--- src/rtl/dmem_pkg.sv ---
// Shared types and lane helpers for the data-memory access controller.
// Latency: none (types and pure functions only).
// Backpressure: not applicable.
package dmem_pkg;

    typedef enum logic [1:0] {
        SZ_BYTE = 2'b00,
        SZ_HALF = 2'b01,
        SZ_WORD = 2'b10,
        SZ_ILL  = 2'b11
    } size_e;

    typedef enum logic [1:0] {
        ST_IDLE,
        ST_ACCESS,
        ST_MERGE,
        ST_RESP
    } state_e;

    // Big-endian: byte offset 0 lives in the top lane, so the shift shrinks as the offset grows.
    function automatic logic [4:0] lane_shift(input size_e size, input logic [1:0] off);
        case (size)
            SZ_BYTE: lane_shift = {~off, 3'b000};
            SZ_HALF: lane_shift = {~off[1], 4'b0000};
            default: lane_shift = 5'd0;
        endcase
    endfunction

    function automatic logic [31:0] lane_mask(input size_e size);
        case (size)
            SZ_BYTE: lane_mask = 32'h0000_00FF;
            SZ_HALF: lane_mask = 32'h0000_FFFF;
            default: lane_mask = 32'hFFFF_FFFF;
        endcase
    endfunction

    function automatic logic [31:0] lane_merge(input logic [31:0] word, input logic [31:0] data,
                                               input size_e size, input logic [1:0] off);
        logic [4:0]  sh;
        logic [31:0] m;
        sh = lane_shift(size, off);
        m  = lane_mask(size);
        lane_merge = (word & ~(m << sh)) | ((data & m) << sh);
    endfunction

    function automatic logic [31:0] lane_extract(input logic [31:0] word, input size_e size,
                                                 input logic [1:0] off);
        lane_extract = (word >> lane_shift(size, off)) & lane_mask(size);
    endfunction

endpackage

--- src/rtl/dmem_lane_merge.sv ---
// Merges store data into a memory word and extracts right-justified load data from it.
// Latency: purely combinational.
// Backpressure: none; outputs follow inputs.
module dmem_lane_merge
    import dmem_pkg::*;
(
    input  logic [31:0] word,
    input  logic [31:0] wdata,
    input  size_e       size,
    input  logic [1:0]  off,
    output logic [31:0] merged,
    output logic [31:0] extracted
);

    assign merged    = lane_merge(word, wdata, size, off);
    assign extracted = lane_extract(word, size, off);

endmodule

--- src/rtl/dmem_access_ctrl.sv ---
// Two-master arbiter/sequencer for the word-wide big-endian data memory (define DMEM_ARB_RR_EN for round-robin).
// Latency from handshake: error +1, load/word store +2, sub-word store +3 (read-modify-write).
// Backpressure: requests accepted only in IDLE; responses are single-cycle pulses with no back-pressure.
module dmem_access_ctrl
    import dmem_pkg::*;
#(
    parameter int MEMORY_SIZE = 16
)
(
    input  logic        clk,
    input  logic        rst,

    input  logic        m0_req_valid,
    output logic        m0_req_ready,
    input  logic        m0_req_write,
    input  logic [1:0]  m0_req_size,
    input  logic [31:0] m0_req_addr,
    input  logic [31:0] m0_req_wdata,
    output logic        m0_rsp_valid,
    output logic [31:0] m0_rsp_rdata,
    output logic        m0_rsp_err,

    input  logic        m1_req_valid,
    output logic        m1_req_ready,
    input  logic        m1_req_write,
    input  logic [1:0]  m1_req_size,
    input  logic [31:0] m1_req_addr,
    input  logic [31:0] m1_req_wdata,
    output logic        m1_rsp_valid,
    output logic [31:0] m1_rsp_rdata,
    output logic        m1_rsp_err,

    output logic [31:0] mem_addr,
    output logic [31:0] mem_wdata,
    output logic        mem_write,
    input  logic [31:0] mem_rdata
);

    localparam logic [31:0] LAST_WORD = 32'(MEMORY_SIZE - 4);

    state_e      state;
    logic        lat_mst;
    logic        lat_write;
    size_e       lat_size;
    logic [31:0] lat_addr;
    logic [31:0] lat_wdata;
    logic [31:0] cap_word;

    logic        gnt1;
    logic        hs;
    logic        sel_write;
    logic [1:0]  sel_size;
    logic [31:0] sel_addr;
    logic [31:0] sel_wdata;
    logic        req_err;

    logic [31:0] lm_word;
    logic [31:0] lm_merged;
    logic [31:0] lm_extracted;

    logic        rsp_fire;
    logic        rsp_m1;
    logic [31:0] rsp_rd;
    logic        rsp_er;

`ifdef DMEM_ARB_RR_EN
    logic rr_ptr;
    assign gnt1 = m1_req_valid & (~m0_req_valid | rr_ptr);
`else
    assign gnt1 = m1_req_valid & ~m0_req_valid;
`endif

    assign m0_req_ready = (state == ST_IDLE) & m0_req_valid & ~gnt1;
    assign m1_req_ready = (state == ST_IDLE) & gnt1;
    assign hs           = (m0_req_valid & m0_req_ready) | (m1_req_valid & m1_req_ready);

    assign sel_write = gnt1 ? m1_req_write : m0_req_write;
    assign sel_size  = gnt1 ? m1_req_size  : m0_req_size;
    assign sel_addr  = gnt1 ? m1_req_addr  : m0_req_addr;
    assign sel_wdata = gnt1 ? m1_req_wdata : m0_req_wdata;

    always_comb begin
        req_err = 1'b0;
        case (size_e'(sel_size))
            SZ_HALF: req_err = sel_addr[0];
            SZ_WORD: req_err = |sel_addr[1:0];
            SZ_ILL:  req_err = 1'b1;
            default: req_err = 1'b0;
        endcase
        if ({sel_addr[31:2], 2'b00} > LAST_WORD)
            req_err = 1'b1;
    end

    // MERGE rewrites the word captured in ACCESS; every other state works on the live read data.
    assign lm_word = (state == ST_MERGE) ? cap_word : mem_rdata;

    dmem_lane_merge u_lane (
        .word      (lm_word),
        .wdata     (lat_wdata),
        .size      (lat_size),
        .off       (lat_addr[1:0]),
        .merged    (lm_merged),
        .extracted (lm_extracted)
    );

    assign mem_addr  = {lat_addr[31:2], 2'b00};
    assign mem_wdata = lm_merged;
    assign mem_write = ((state == ST_ACCESS) & lat_write & (lat_size == SZ_WORD))
                     | (state == ST_MERGE);

    always_comb begin
        rsp_fire = 1'b0;
        rsp_m1   = lat_mst;
        rsp_rd   = '0;
        rsp_er   = 1'b0;
        case (state)
            ST_IDLE: begin
                if (hs && req_err) begin
                    rsp_fire = 1'b1;
                    rsp_m1   = gnt1;
                    rsp_er   = 1'b1;
                end
            end
            ST_ACCESS: begin
                if (!lat_write) begin
                    rsp_fire = 1'b1;
                    rsp_rd   = lm_extracted;
                end else if (lat_size == SZ_WORD) begin
                    rsp_fire = 1'b1;
                end
            end
            ST_MERGE: rsp_fire = 1'b1;
            default:  rsp_fire = 1'b0;
        endcase
    end

    always_ff @(posedge clk or negedge rst) begin
        if (!rst) begin
            state        <= ST_IDLE;
            lat_mst      <= 1'b0;
            lat_write    <= 1'b0;
            lat_size     <= SZ_BYTE;
            lat_addr     <= '0;
            lat_wdata    <= '0;
            cap_word     <= '0;
            m0_rsp_valid <= 1'b0;
            m0_rsp_rdata <= '0;
            m0_rsp_err   <= 1'b0;
            m1_rsp_valid <= 1'b0;
            m1_rsp_rdata <= '0;
            m1_rsp_err   <= 1'b0;
`ifdef DMEM_ARB_RR_EN
            rr_ptr       <= 1'b0;
`endif
        end else begin
            m0_rsp_valid <= rsp_fire & ~rsp_m1;
            m0_rsp_rdata <= (rsp_fire & ~rsp_m1) ? rsp_rd : '0;
            m0_rsp_err   <= rsp_fire & ~rsp_m1 & rsp_er;
            m1_rsp_valid <= rsp_fire & rsp_m1;
            m1_rsp_rdata <= (rsp_fire & rsp_m1) ? rsp_rd : '0;
            m1_rsp_err   <= rsp_fire & rsp_m1 & rsp_er;

            case (state)
                ST_IDLE: begin
                    if (hs) begin
                        lat_mst   <= gnt1;
                        lat_write <= sel_write;
                        lat_size  <= size_e'(sel_size);
                        lat_addr  <= sel_addr;
                        lat_wdata <= sel_wdata;
                        state     <= req_err ? ST_RESP : ST_ACCESS;
`ifdef DMEM_ARB_RR_EN
                        rr_ptr    <= ~rr_ptr;
`endif
                    end
                end
                ST_ACCESS: begin
                    if (lat_write && lat_size != SZ_WORD) begin
                        cap_word <= mem_rdata;
                        state    <= ST_MERGE;
                    end else begin
                        state    <= ST_RESP;
                    end
                end
                ST_MERGE: state <= ST_RESP;
                default:  state <= ST_IDLE;
            endcase
        end
    end

endmodule

--- config.mk ---
export PLATFORM = ihp-sg13g2
export DESIGN_NAME = dmem_access_ctrl
export DESIGN_NICKNAME = d
export VERILOG_FILES = /design/src/rtl/dmem_pkg.sv /design/src/rtl/dmem_lane_merge.sv /design/src/rtl/dmem_access_ctrl.sv
export SDC_FILE = /design/constraint.sdc
export NUM_CORES = 1
export LEC_CHECK = 0
export BUFFER_PORTS_ARGS = -buffer_cell sg13g2_buf_4
export CAP_MARGIN = 20
export CELL_PAD_IN_SITES_DETAIL_PLACEMENT = 0
export CELL_PAD_IN_SITES_GLOBAL_PLACEMENT = 1
export CORE_ASPECT_RATIO = 0.75
export CORE_MARGIN = 22
export CORE_UTILIZATION = 30
export DETAILED_ROUTE_END_ITERATION = 16
export PLACE_DENSITY = 0.59
export SKIP_LAST_GASP = 1
export SLEW_MARGIN = 10
export SYNTH_ARGS = -nofsm -noshare
export SYNTH_HDL_FRONTEND = slang
export SYNTH_SLANG_ARGS = --single-unit
--- constraint.sdc ---
create_clock -name clk -period 1.4 [get_ports clk]
set_input_delay 0.14 -clock clk [delete_from_list [all_inputs] [get_ports clk]]
set_output_delay 0.14 -clock clk [all_outputs]
set_load 0.01 [all_outputs]
* After elaboration in Yosys (flattened, before gate mapping)
Cells that the tools add are included.
** Word-level totals
- Register bits :: 170
- Input bits :: 170
- Output and inout port bits :: 135
- Word-level logic and storage cells :: 81
** Cells by class
- $lt $le $gt $ge :: 1
- Equality and inequality tests :: 9
- Shift operators :: 3
- Mux-type cells :: 24
- Bitwise gates (word level) :: 24
- Reduce and logical (&&, ||, !) cells :: 7
** Operator list (number)
- two-way mux 32 bit :: 7
- bitwise AND 32 bit :: 3
- case mux 32 bit (2 select lines) :: 1
- << shifter 32 x 5 -> 32 bit :: 2
- > comparator 32 x 4 -> 1 bit, second input constant :: 1
- NOT 32 bit :: 1
- OR 32 bit :: 1
- >> shifter 32 x 5 -> 32 bit :: 1
- bitwise AND 1 bit :: 12
- case mux 5 bit (2 select lines) :: 1
- two-way mux 1 bit :: 9
- == test 2 bit, second input constant :: 4
- == test 2 x 1 -> 1 bit, second input constant :: 3
- two-way mux 2 bit :: 3
- case mux 1 bit (3 select lines) :: 2
- case mux 2 bit (3 select lines) :: 1
- logical NOT 2 bit :: 2
- != test 2 bit, second input constant :: 2
- NOT 1 bit :: 4
- AND reduction 2 bit :: 2
- logical AND 1 bit :: 2
- NOT 2 bit :: 1
- OR 1 bit :: 2
- OR reduction 2 bit :: 1

* Logic depth before layout (Yosys ltp)
Gate-level depths: netlist of run 1.
- Word-level depth :: 12
- Mapped depth :: 8
- Gate-level depth less buffers :: 5

* Modules after synthesis
From an unflattened synthesis of run 1, not the netlist that was laid out.
** Second synthesis, totals
- Cell total of the unflattened synthesis :: 773
- Area, all modules :: 15897.1 µm²
** Modules (own cells, without submodules)
- dmem_access_ctrl :: instances 1, cells each 557, area each 13813.0 µm², seq. area each 8328.1 µm²
- dmem_lane_merge :: instances 1, cells each 216, area each 2084.1 µm², seq. area each 0.0 µm²

* Worst setup path before layout of run 1
No wires, ideal clock.
- Path type :: reg-to-reg
- Start point :: reg lat_size[1]
- End point :: reg m0_rsp_rdata[6]
- Library setup time :: 0.125 ns
- Arrival :: 1.057 ns
- Required time :: 1.275 ns
- Setup slack :: 0.218 ns
- Stages on the path, launching flop included :: 9
- Buffers on the path :: 3
- Period minus slack after synthesis :: 1.182 ns
- Cell sequence :: dfrbpq_1 > buf_8 > or2_1 > nor2_1 > buf_2 > buf_8 > mux2_2 > a221oi_1 > nor2_1
** On the way
- Cells in the longest elaborated chain, start to end :: 7
- Elaborated cells on any way between the ends :: 13
- Those cells by class :: eq/ne (2); shift (1); mux (7); bitwise (2); reduce/logical (1)
** Ends and longest elaborated chain
- start: declaration :: RTL line dmem_access_ctrl.sv:44 : size_e lat_size;
- start signal: assignment :: RTL line dmem_access_ctrl.sv:168 : lat_size <= size_e'(sel_size);
- == test 2 x 1 -> 1 bit / logical NOT 2 bit (equally long branches) :: RTL line dmem_pkg.sv:22 : case (size)
- case mux 5 bit (2 select lines) :: RTL line dmem_pkg.sv:22
- >> shifter 32 x 5 -> 32 bit :: RTL line dmem_pkg.sv:48 : lane_extract = (word >> lane_shift(size, off)) & lane_mask(size);
- bitwise AND 32 bit :: RTL line dmem_pkg.sv:48
- two-way mux 32 bit :: RTL line dmem_access_ctrl.sv:125 : if (!lat_write) begin
- two-way mux 32 bit :: RTL line dmem_access_ctrl.sv:116 : case (state)
- two-way mux 32 bit * :: RTL line dmem_access_ctrl.sv:157 : m0_rsp_rdata <= (rsp_fire & ~rsp_m1) ? rsp_rd : '0;
- end signal: assignment :: RTL line dmem_access_ctrl.sv:157
- end: declaration :: RTL line dmem_access_ctrl.sv:20 : output logic [31:0] m0_rsp_rdata,
Mark *: on every way between the ends. The rest lies on a longest branch, timed or not.
A chain may end at the register's enable or synchronous reset.

* Final worst setup path of run 1
- Start point :: reg state[0]
- End point :: out mem_wdata[14]
** On the way
- Cells in the longest elaborated chain, start to end :: 4
** Ends and longest elaborated chain
- start: declaration :: RTL line dmem_access_ctrl.sv:41 : state_e state;
- start signal: assignment :: RTL line dmem_access_ctrl.sv:171 : state <= req_err ? ST_RESP : ST_ACCESS;
- == test 2 bit :: RTL line dmem_access_ctrl.sv:95 : assign lm_word = (state == ST_MERGE) ? cap_word : mem_rdata;
- two-way mux 32 bit :: RTL line dmem_access_ctrl.sv:95
- bitwise AND 32 bit :: RTL line dmem_pkg.sv:43 : lane_merge = (word & ~(m << sh)) | ((data & m) << sh);
- OR 32 bit :: RTL line dmem_pkg.sv:43
- end: declaration :: RTL line dmem_access_ctrl.sv:34 : output logic [31:0] mem_wdata,
Every way passes these cells.

==> results of run 1 <==
[tightest hold or removal path: stages]
cell and delay, ns:
buf_4 0.06, mux2_1 0.08, mux2_1 0.09
[metal layers]
| metal | wire length, µm | share of wire |
|---|---|---|
| Metal2 | 24200 | 0.49 |
| Metal3 | 24800 | 0.50 |
| Metal4 | 636 | 0.013 |
| Metal5 | 0 | 0 |
[repair_timing]
action | in CTS | in global routing
pin swaps | 16 | 28
resized for setup | 69 | 47
setup buffers | 47 | 31
hold buffers | 34 | 0
endpoints found under the hold margin | 34 | 0
endpoints found under the setup margin | 32 | 61
[cell usage after synthesis (all sizes together) (4+ instances only)]
master / n / area, µm²
a21o: 12 / 152
or2: 5 / 45.4
nor2b: 21 / 191
dfrbpq: 170 / 8330
and2: 25 / 227
a221oi: 10 / 145
o21ai: 35 / 318
nand2: 24 / 174
a21oi: 13 / 123
nor4: 15 / 185
inv: 17 / 92.5
mux2: 210 / 3820
buf: 79 / 758
nor2: 47 / 348
nand2b: 4 / 41.7
a22oi: 30 / 325
[worst paths after layout]
| path | startpoint | to |
|---|---|---|
| hold reg to reg | cap_word[20] | cap_word[20] |
| hold / removal | m1_req_wdata[8] | lat_wdata[8] |
| setup reg to reg | state[0] | m0_rsp_rdata[7] |
| max in group asynchronous | rst | cap_word[16] |
| min in group asynchronous | rst | cap_word[11] |
| setup / recovery | state[0] | mem_wdata[14] |
[area by class of cell]
cell class                 instances  area [µm²]  area share
timing repair buffer             535        7120       0.304
clock buffer                      49        1500      0.0642
clock inverter                    10        54.4     0.00232
tie                                2        14.5    0.000619
multi-input combinational        459        6300       0.269
sequential                       170        8340       0.356
inverter                          17         114     0.00488
[flip-flops by register name, summed over array words and instances, names as in the netlist]
signal	cells
cap_word	32
lat_addr	32
lat_wdata	32
m0_rsp_rdata	32
m1_rsp_rdata	32
lat_size	2
state	2
lat_mst	1
lat_write	1
m0_rsp_err	1
m0_rsp_valid	1
m1_rsp_err	1
m1_rsp_valid	1
[stage by stage]
step	hold WS [ns]	instance area [µm²]	TNS [ns]	instances	utilization
2_1_floorplan	0.237	15400	0	727	-
3_3_place_gp	0.308	20200	-0.0378	1085	0.402
3_5_place_dp	0.310	20200	-0.0245	1085	0.402
4_1_cts	0.0222	23000	-3.03	1216	0.456
5_1_grt	0.0284	23400	-6.80	1242	0.466
6_report	0.0564	23400	-3.29	1242	0.466
[power groups by stage]
stage                     combinational (mW)  clock [mW]  sequential [mW]
after floorplan                         4.23           0             9.38
after global placement                  7.71           0             9.66
after detailed placement                7.72           0             9.65
after CTS                               8.49        5.12             9.62
after global routing                    9.63        5.34             9.74
final                                   8.97        5.08             9.61
[kinds of logic (layout without fill, tap and decap cells)]
family                 count (synthesis)  count (layout)  synth area share
AOI/OAI and AO/OA                    100             100            0.0692
buffers and inverters                 96             611            0.0553
DFF                                  170             170             0.542
muxes                                210             210             0.248
other                                  1               2          0.000472
and+or+nand+nor                      149             149            0.0849
==> flow_summary.toml, run 1 <==
[status]
status = "complete, but fails checks"
violations = "max-fanout violations, negative setup slack"

[sta]
clock-skew-final_ns = 0.00709
grt_setup_unrepaired = "yes"
fmax_mhz = 636
relSlewSlack = 0.871
hold_viol_final = 0
worstMarginPinSlew_ns = 0.324
fin_crit_sh = 1.12
fin_ws_ns = -0.173
drv_slew = 0
drv_fanout = 1
setup_violations = 38
fin_crit_ns = 1.57

[finish]
layout_common_cells = "buf_4, mux2_1, dfrbpq_1, buf_1, buf_8"
fillers = 2903
syn_to_final_growth_pct = 52.5
nNetsFinal = 1404
antennaDiodeCount = 0
final_layout_size_suffix_gt1_frac = 0.392
layout_commonest_cell = "buf_4"

[grt]
grt-busiest-layer = "Metal2"
antenna_found_initial = 0
use_metal4 = 0.000117
grt_max_degree = 17
grt_use_metal3 = 0.160
use_metal2 = 0.196
grt_overflow_total = 0
grt_first_pass_wirelength_um = 69700
grt_pass1_vias = 8279
track_usage = 0.0882

[drt]
wl_per_cell_um = 40.0
first_iter_violations = 304
vias = 7191
ant_nets = 0
wirelength_um = 49700
viasPerCell = 5.79
drcViolationCount = 0
drt-pass1-iter-count = 4

[pwr]
max-vdd-ir-drop_v = 0.0178
swShare = 0.265
power_leakage_nw = 1900
power_frac_clock = 0.215
power_density_nw_per_um2 = 1010
power_mw = 23.7
intPower_mw = 17.4
p_comb_frac = 0.379
p_switching_mw = 6.26
seqPwrFrac = 0.406

[clock_network]
clock_latency_ns = 0.38
cts_buffers = 49
clk_pin_slew_worst_paths_ns = 0.03
clockBufferDepth = 3
clock-sinks = 170
cts_root_buf = "buf_8"
cts_tree = "built"
htreeDepth = 5

[worst_setup_path]
rr_worst_depth = 10
reg2reg_slack_ns = -0.03
critical_path.startpoint_type = "register"
cp_cell_sequence = "nand2b_2 -> buf_8 -> buf_16 -> buf_2 -> buf_16 -> mux2_2 -> nand2_2 -> o21ai_1 -> buf_4"
crit_buf_inv = 5
crit_required_ns = 1.26
cpPeakStageDelay_ns = 0.17
cp_common_cell = "buf_16"
worstPathArrival_ns = 1.43
worst_path_dominant_cell_family = "buffers and inverters"
worst_setup_path_end_kind = "output pin"
slowest_stage = "dfrbpq_1"
path_depth = 9
path_class = "reg2out"
crit_fanout = 8

[floorplan]
start_util = 0.305
num_io_pins = 305
rows = 51
die_width_um = 305
die_h_um = 240
core-area_um2 = 50300
tap-cell-count = 0
dieArea_um2 = 73300

[min_path]
hold_class = "in2reg"
whs_path_depth = 3

[placed_design]
io_buffers = 302
gp_congestion = 0.601
hpwl_um = 40400
post-place-ws_ns = -0.0245

[synthesis]
ys_seq_area_frac = 0.542
synth_cells = 726
synth_area_um2 = 15400
avgSynthCellArea_um2 = 21.2
synth_seq_cells = 170
synth_flop_cell = "dfrbpq_1"
synthDistinctLibCells = 31
yosysWarnings = 1

[flow_run]
maxCapViolCount = 0
No activity file was read; power rests on OpenSTA's default activity.
==> run 2: changes to the inputs <==
- PLACE_DENSITY: 0.59 -> 0.58
- SYNTH_HIERARCHICAL: unset -> 1
==> flow_summary.toml, run 2 <==
[finish]
layout_common_cells = "buf_4, mux2_1, dfrbpq_1, buf_1, and2_1"
layout_commonest_cell = "buf_4"
nNetsFinal = 1425
antennaDiodeCount = 0
fillers = 3057
syn_to_final_growth_pct = 49.5
utilization = 0.456
final_layout_size_suffix_gt1_frac = 0.396

[pwr]
max-vdd-ir-drop_v = 0.0307
power_leakage_nw = 2000
power_density_nw_per_um2 = 1050

[sta]
clock-skew-final_ns = 0.0182
setup_violations = 29
relSlewSlack = 0.850
fin_crit_ns = 1.52
drv_slew = 0
hold_viol_final = 0
drv_fanout = 1
fin_setup_tns_ns = -1.71
worstMarginPinSlew_ns = 0.377
fmax_mhz = 658
holdWs_ns = 0.0607
fin_crit_sh = 1.09
fin_ws_ns = -0.120
grt_setup_unrepaired = "yes"

[placed_design]
io_buffers = 302
hpwl_um = 38700
gp_congestion = 0.582

[worst_setup_path]
worst_setup_path_end_kind = "output pin"
slowest_stage = "dfrbpq_1"
crit_fanout = 8
reg2reg_slack_ns = 0.01
crit_buf_inv = 3
worstPathArrival_ns = 1.38
worst_path_dominant_cell_family = "buffers and inverters"
path_class = "reg2out"
critical_path.startpoint_type = "register"
cp_cell_sequence = "nand2b_2 -> buf_8 -> buf_16 -> mux2_2 -> nand2_2 -> a22oi_1 -> buf_4"
reg2reg_from = "state[0]"
crit_required_ns = 1.26
cpPeakStageDelay_ns = 0.17
startpoint = "state[0]"
r2r_end = "m0_rsp_rdata[1]"
rr_worst_depth = 10

[synthesis]
synth_area_um2 = 15900
yosysTopAreaCellShare = 0.524
synth_common_cells = "mux2_1, dfrbpq_1, and2_1"
synth_area_leader_cell = "dfrbpq_1"
synthDistinctLibCells = 28
yosysMostFrequentCell = "mux2_1"
synth_seq_cells = 170
synth_cells = 773
yosysWarnings = 4
synthTopCellsByArea = "dfrbpq_1, mux2_1, and2_1, buf_8, o21ai_1"
ys_seq_area_frac = 0.524
avgSynthCellArea_um2 = 20.6
synth_flop_cell = "dfrbpq_1"

[floorplan]
dieArea_um2 = 75400
die_width_um = 310
num_io_pins = 305
start_util = 0.305
die_h_um = 243
core-area_um2 = 52200
tap-cell-count = 0
rows = 52

[drt]
drcViolationCount = 0
drt-pass1-iter-count = 5
wl_per_cell_um = 38.2
wirelength_um = 48300
viasPerCell = 5.73
ant_nets = 0
first_iter_violations = 306
vias = 7235

[grt]
track_usage = 0.0825
grt_use_metal3 = 0.150
use_metal2 = 0.182
grt_max_degree = 17
use_metal4 = 0.000462
grt_pass1_vias = 8038
grt_overflow_total = 0
grt_first_pass_wirelength_um = 67500
grt-busiest-layer = "Metal2"
antenna_found_initial = 0

[flow_run]
maxCapViolCount = 0

[min_path]
hp-start = "m1_req_addr[11]"
hold_class = "in2reg"
holdPathEnd = "lat_addr[11]"
whs_path_depth = 3

[clock_network]
clock_latency_ns = 0.38
cts_buffers = 49
clockBufferDepth = 3
clock-sinks = 170
cts_tree = "built"
cts_root_buf = "buf_8"
clk_pin_slew_worst_paths_ns = 0.03
htreeDepth = 5

[status]
violations = "max-fanout violations, negative setup slack"
status = "complete, but fails checks"
run 2: worst max path at each step:
stage                       end  slack, ns  cells past startpoint
3_3_place_gp   m1_rsp_rdata[10]       0.09                      8
6_report          mem_wdata[16]      -0.12                      7
4_1_cts            mem_wdata[4]      -0.14                      8
3_5_place_dp   m1_rsp_rdata[10]       0.09                      8
2_1_floorplan   m0_rsp_rdata[0]       0.20                      8
5_1_grt           mem_wdata[16]      -0.22                      7
run 2: logic make-up after synthesis:
logic type,count (synthesis),synth area share
mux,212,0.242
simple gates,201,0.113
flops,170,0.524
compound gates,95,0.0610
buf+inv,94,0.0595
other cells,1,0.000457
run 2: timing repair:
action                     CTS  global route
setup buffers               51            11
hold buffers                34             0
hold endpoints to repair    35             0
pin swaps                   25             5
setup endpoints to repair   33            56
resized for setup          107            19
run 2: layout make-up:
cell class	instances	area, µm²	area share
clock inverter	10	54.4	0.00229
clock buffer	49	1500	0.0633
inverter	15	83.5	0.00351
tie	2	14.5	0.000611
multi-input combinational	508	6830	0.287
sequential	170	8340	0.351
timing repair buffer	509	6950	0.292
run 2: routing by layer:
layer | wire length (µm) | part of all wire | up-vias
Metal1 | - | - | 3794
Metal5 | 42 | 0.00087 | -
Metal4 | 468 | 0.0097 | 2
Metal3 | 24100 | 0.50 | 75
Metal2 | 23700 | 0.49 | 3364
run 2: power breakdown:
part / internal (mW) / switching [mW]
Clock: 3.41 / 1.66
Sequential: 9.00 / 0.753
Combinational: 5.74 / 4.48
run 2: worst reg2reg max path, stage delays in order (launching register included):
cell and delay (ns):
dfrbpq_1 0.17, nand2b_2 0.12, buf_8 0.10, buf_1 0.08, buf_1 0.08, mux2_2 0.18, buf_4 0.13, and2_1 0.09
a21oi_1 0.03, a221oi_1 0.19, and2_1 0.13
run 2: per-stage QoR:
step	cell area [µm²]	std cells	total power, mW	setup slack [ns]
floorplan	15900	774	14.3	0.196
global placement	20600	1113	18.5	0.0874
detailed placement	20600	1113	18.5	0.0869
CTS	23600	1256	25.0	-0.144
global route	23800	1263	26.2	-0.221
finish	23800	1263	25.0	-0.120
==> run 3: changes to the inputs <==
- ABC_AREA: unset -> 1
- PLACE_DENSITY: 0.58 -> 0.61
==> flow_summary.toml, run 3 <==
[finish]
nNetsFinal = 2016
layout_common_cells = "buf_4, nand2_1, buf_1, dfrbpq_1, o21ai_1"
design_area_um2 = 27400
syn_to_final_growth_pct = 62.5
layout_commonest_cell = "buf_4"
final_layout_size_suffix_gt1_frac = 0.384
antennaDiodeCount = 0
fin_cells = 1854

[grt]
grt_pass1_vias = 10400
use_metal4 = 0.00153
track_usage = 0.0883
use_metal2 = 0.214
grt_overflow_total = 0
grt_first_pass_wirelength_um = 78200
grt-busiest-layer = "Metal2"
antenna_found_initial = 0
grt_max_degree = 17
grt_use_metal3 = 0.146

[synthesis]
yosysMostFrequentCell = "nand2_1"
synth_cells = 1211
ys_seq_area_frac = 0.493
synth_area_um2 = 16900
synthDistinctLibCells = 23
synth_comb_area_leader = "simple AND/OR/NAND/NOR gates"
synth_flop_cell = "dfrbpq_1"
yosys.area_share.simple = 0.289
synth_seq_cells = 170
synthTopCellsByArea = "dfrbpq_1, nand2_1, o21ai_1, inv_1, nand2b_1"
synth_area_leader_cell = "dfrbpq_1"
synth_compound_area_frac = 0.0991
synth_xor_area_frac = 0
avgSynthCellArea_um2 = 13.9
yosysWarnings = 4
yosysTopAreaCellShare = 0.493
synthMuxAreaShare = 0.0204
synth_common_cells = "nand2_1, dfrbpq_1, o21ai_1"

[drt]
viasPerCell = 5.15
wl_per_cell_um = 29.0
vias = 9550
first_iter_violations = 393
drcViolationCount = 0
ant_nets = 0
wirelength_um = 53700
drt-pass1-iter-count = 4

[pwr]
seqPwrFrac = 0.344
swShare = 0.320
p_switching_mw = 8.90
p_comb_frac = 0.475
power_frac_clock = 0.181
intPower_mw = 18.9
max-vdd-ir-drop_v = 0.0388
power_density_nw_per_um2 = 1010
power_leakage_nw = 2010

[placed_design]
io_buffers = 302
placed_area_um2 = 22800
hpwl_um = 43800
gp_congestion = 0.550
placed_cells_incl_taps = 1670

[floorplan]
die_h_um = 249
core-area_um2 = 55800
tap-cell-count = 0
dieArea_um2 = 79300
die_width_um = 318
start_util = 0.302
num_io_pins = 305
rows = 54

[sta]
worstMarginPinSlew_ns = 0.278
fin_ws_ns = -0.175
grt_setup_unrepaired = "yes"
clock-skew-final_ns = 0.0133
drv_slew = 0
fin_crit_sh = 1.13
fmax_mhz = 635
relSlewSlack = 0.889
drv_fanout = 1
fin_crit_ns = 1.58
hold_viol_final = 0
setup_violations = 52

[flow_run]
maxCapViolCount = 0

[worst_setup_path]
cp_common_cell = "buf_8"
worst_setup_path_end_kind = "output pin"
crit_fanout = 8
path_class = "reg2out"
worst_path_dominant_cell_family = "buffers and inverters"
crit_buf_inv = 7
slowest_stage = "dfrbpq_1"
critical_path.startpoint_type = "register"
cpPeakStageDelay_ns = 0.18
worstPathArrival_ns = 1.44
cp_cell_sequence = "inv_2 -> nand2_2 -> buf_8 -> buf_4 -> buf_16 -> buf_8 -> nor2_2 -> a21oi_2 -> buf_8 -> a21oi_2 -> nand2_2 -> buf_8"
crit_required_ns = 1.26

[clock_network]
cts_root_buf = "buf_8"
clock_latency_ns = 0.38
cts_buffers = 49
clock-sinks = 170
clockBufferDepth = 3
htreeDepth = 5
cts_tree = "built"
clk_pin_slew_worst_paths_ns = 0.03

[min_path]
hold_class = "in2reg"

[status]
status = "complete, but fails checks"
violations = "max-fanout violations, negative setup slack"
[run 3: logic make-up (layout without fill, tap and decap cells)]
kind of cell           count (synthesis)  in the layout
buffers and inverters                232            874
flip-flops                           170            170
AND/OR/NAND/NOR                      605            605
multiplexers                          19             19
other                                  1              2
AO/OA/AOI/OAI                        184            184
[run 3: cell type report]
class	instances	area, µm²
clock inverters	10	54.4
repair buffers	687	9130
inverters	128	744
tie cells	2	14.5
clock buffers	49	1500
fillers	3326	28400
multi-input cells	808	7660
flip-flops and latches	170	8330
[run 3: stage by stage]
stage / TNS, ns / setup slack, ns / util / hold WS, ns / total power, mW
after floorplan: 0 / 0.000423 / - / 0.237 / 14.3
after global placement: -38.96 / -0.461 / 0.407 / 0.279 / 19.7
after detailed placement: -40.88 / -0.495 / 0.407 / 0.283 / 19.7
after CTS: -5.92 / -0.219 / 0.473 / 0.000347 / 26.6
after global routing: -11.59 / -0.276 / 0.491 / 0.00643 / 29.3
final: -5.32 / -0.175 / 0.491 / 0.0198 / 27.8
[run 3: worst min-delay path: stages]
cell and delay [ns]:
buf_4 0.06, o21ai_1 0.11, o21ai_1 0.05
[run 3: routing by layer]
layer	up-vias	wire, µm
Metal2	4257	28900
Metal1	5174	-
Metal4	4	750
Metal3	115	24000
Metal5	-	87
[run 3: what timing repair did]
| item | CTS | global route |
|---|---|---|
| setup endpoints to repair | 95 | 126 |
| endpoints found under the hold margin | 40 | 0 |
| hold buffers | 48 | 0 |
| setup buffers | 70 | 26 |
| gates resized for setup | 163 | 153 |
| pin swaps | 48 | 65 |
[run 3: power by group through the flow]
stage | Clock, mW | Combinational (mW) | Sequential [mW]
after floorplan | 0 | 4.98 | 9.36
after global placement | 0 | 10.1 | 9.59
after detailed placement | 0 | 10.2 | 9.59
after CTS | 5.09 | 12.0 | 9.57
after global routing | 5.32 | 14.3 | 9.70
final | 5.03 | 13.2 | 9.56
[run 3: path summary, 6_finish.rpt]
kind,start,to,slack [ns],cells after the start
max in group asynchronous,rst,lat_wdata[3],0.80,4
setup reg to reg,state[0],m1_rsp_rdata[3],-0.16,20
min in group asynchronous,rst,m0_rsp_rdata[30],0.09,2
hold / removal,m1_req_wdata[9],lat_wdata[9],0.02,3
hold reg to reg,lat_wdata[16],lat_wdata[16],0.29,2
setup / recovery,state[0],mem_wdata[24],-0.18,12
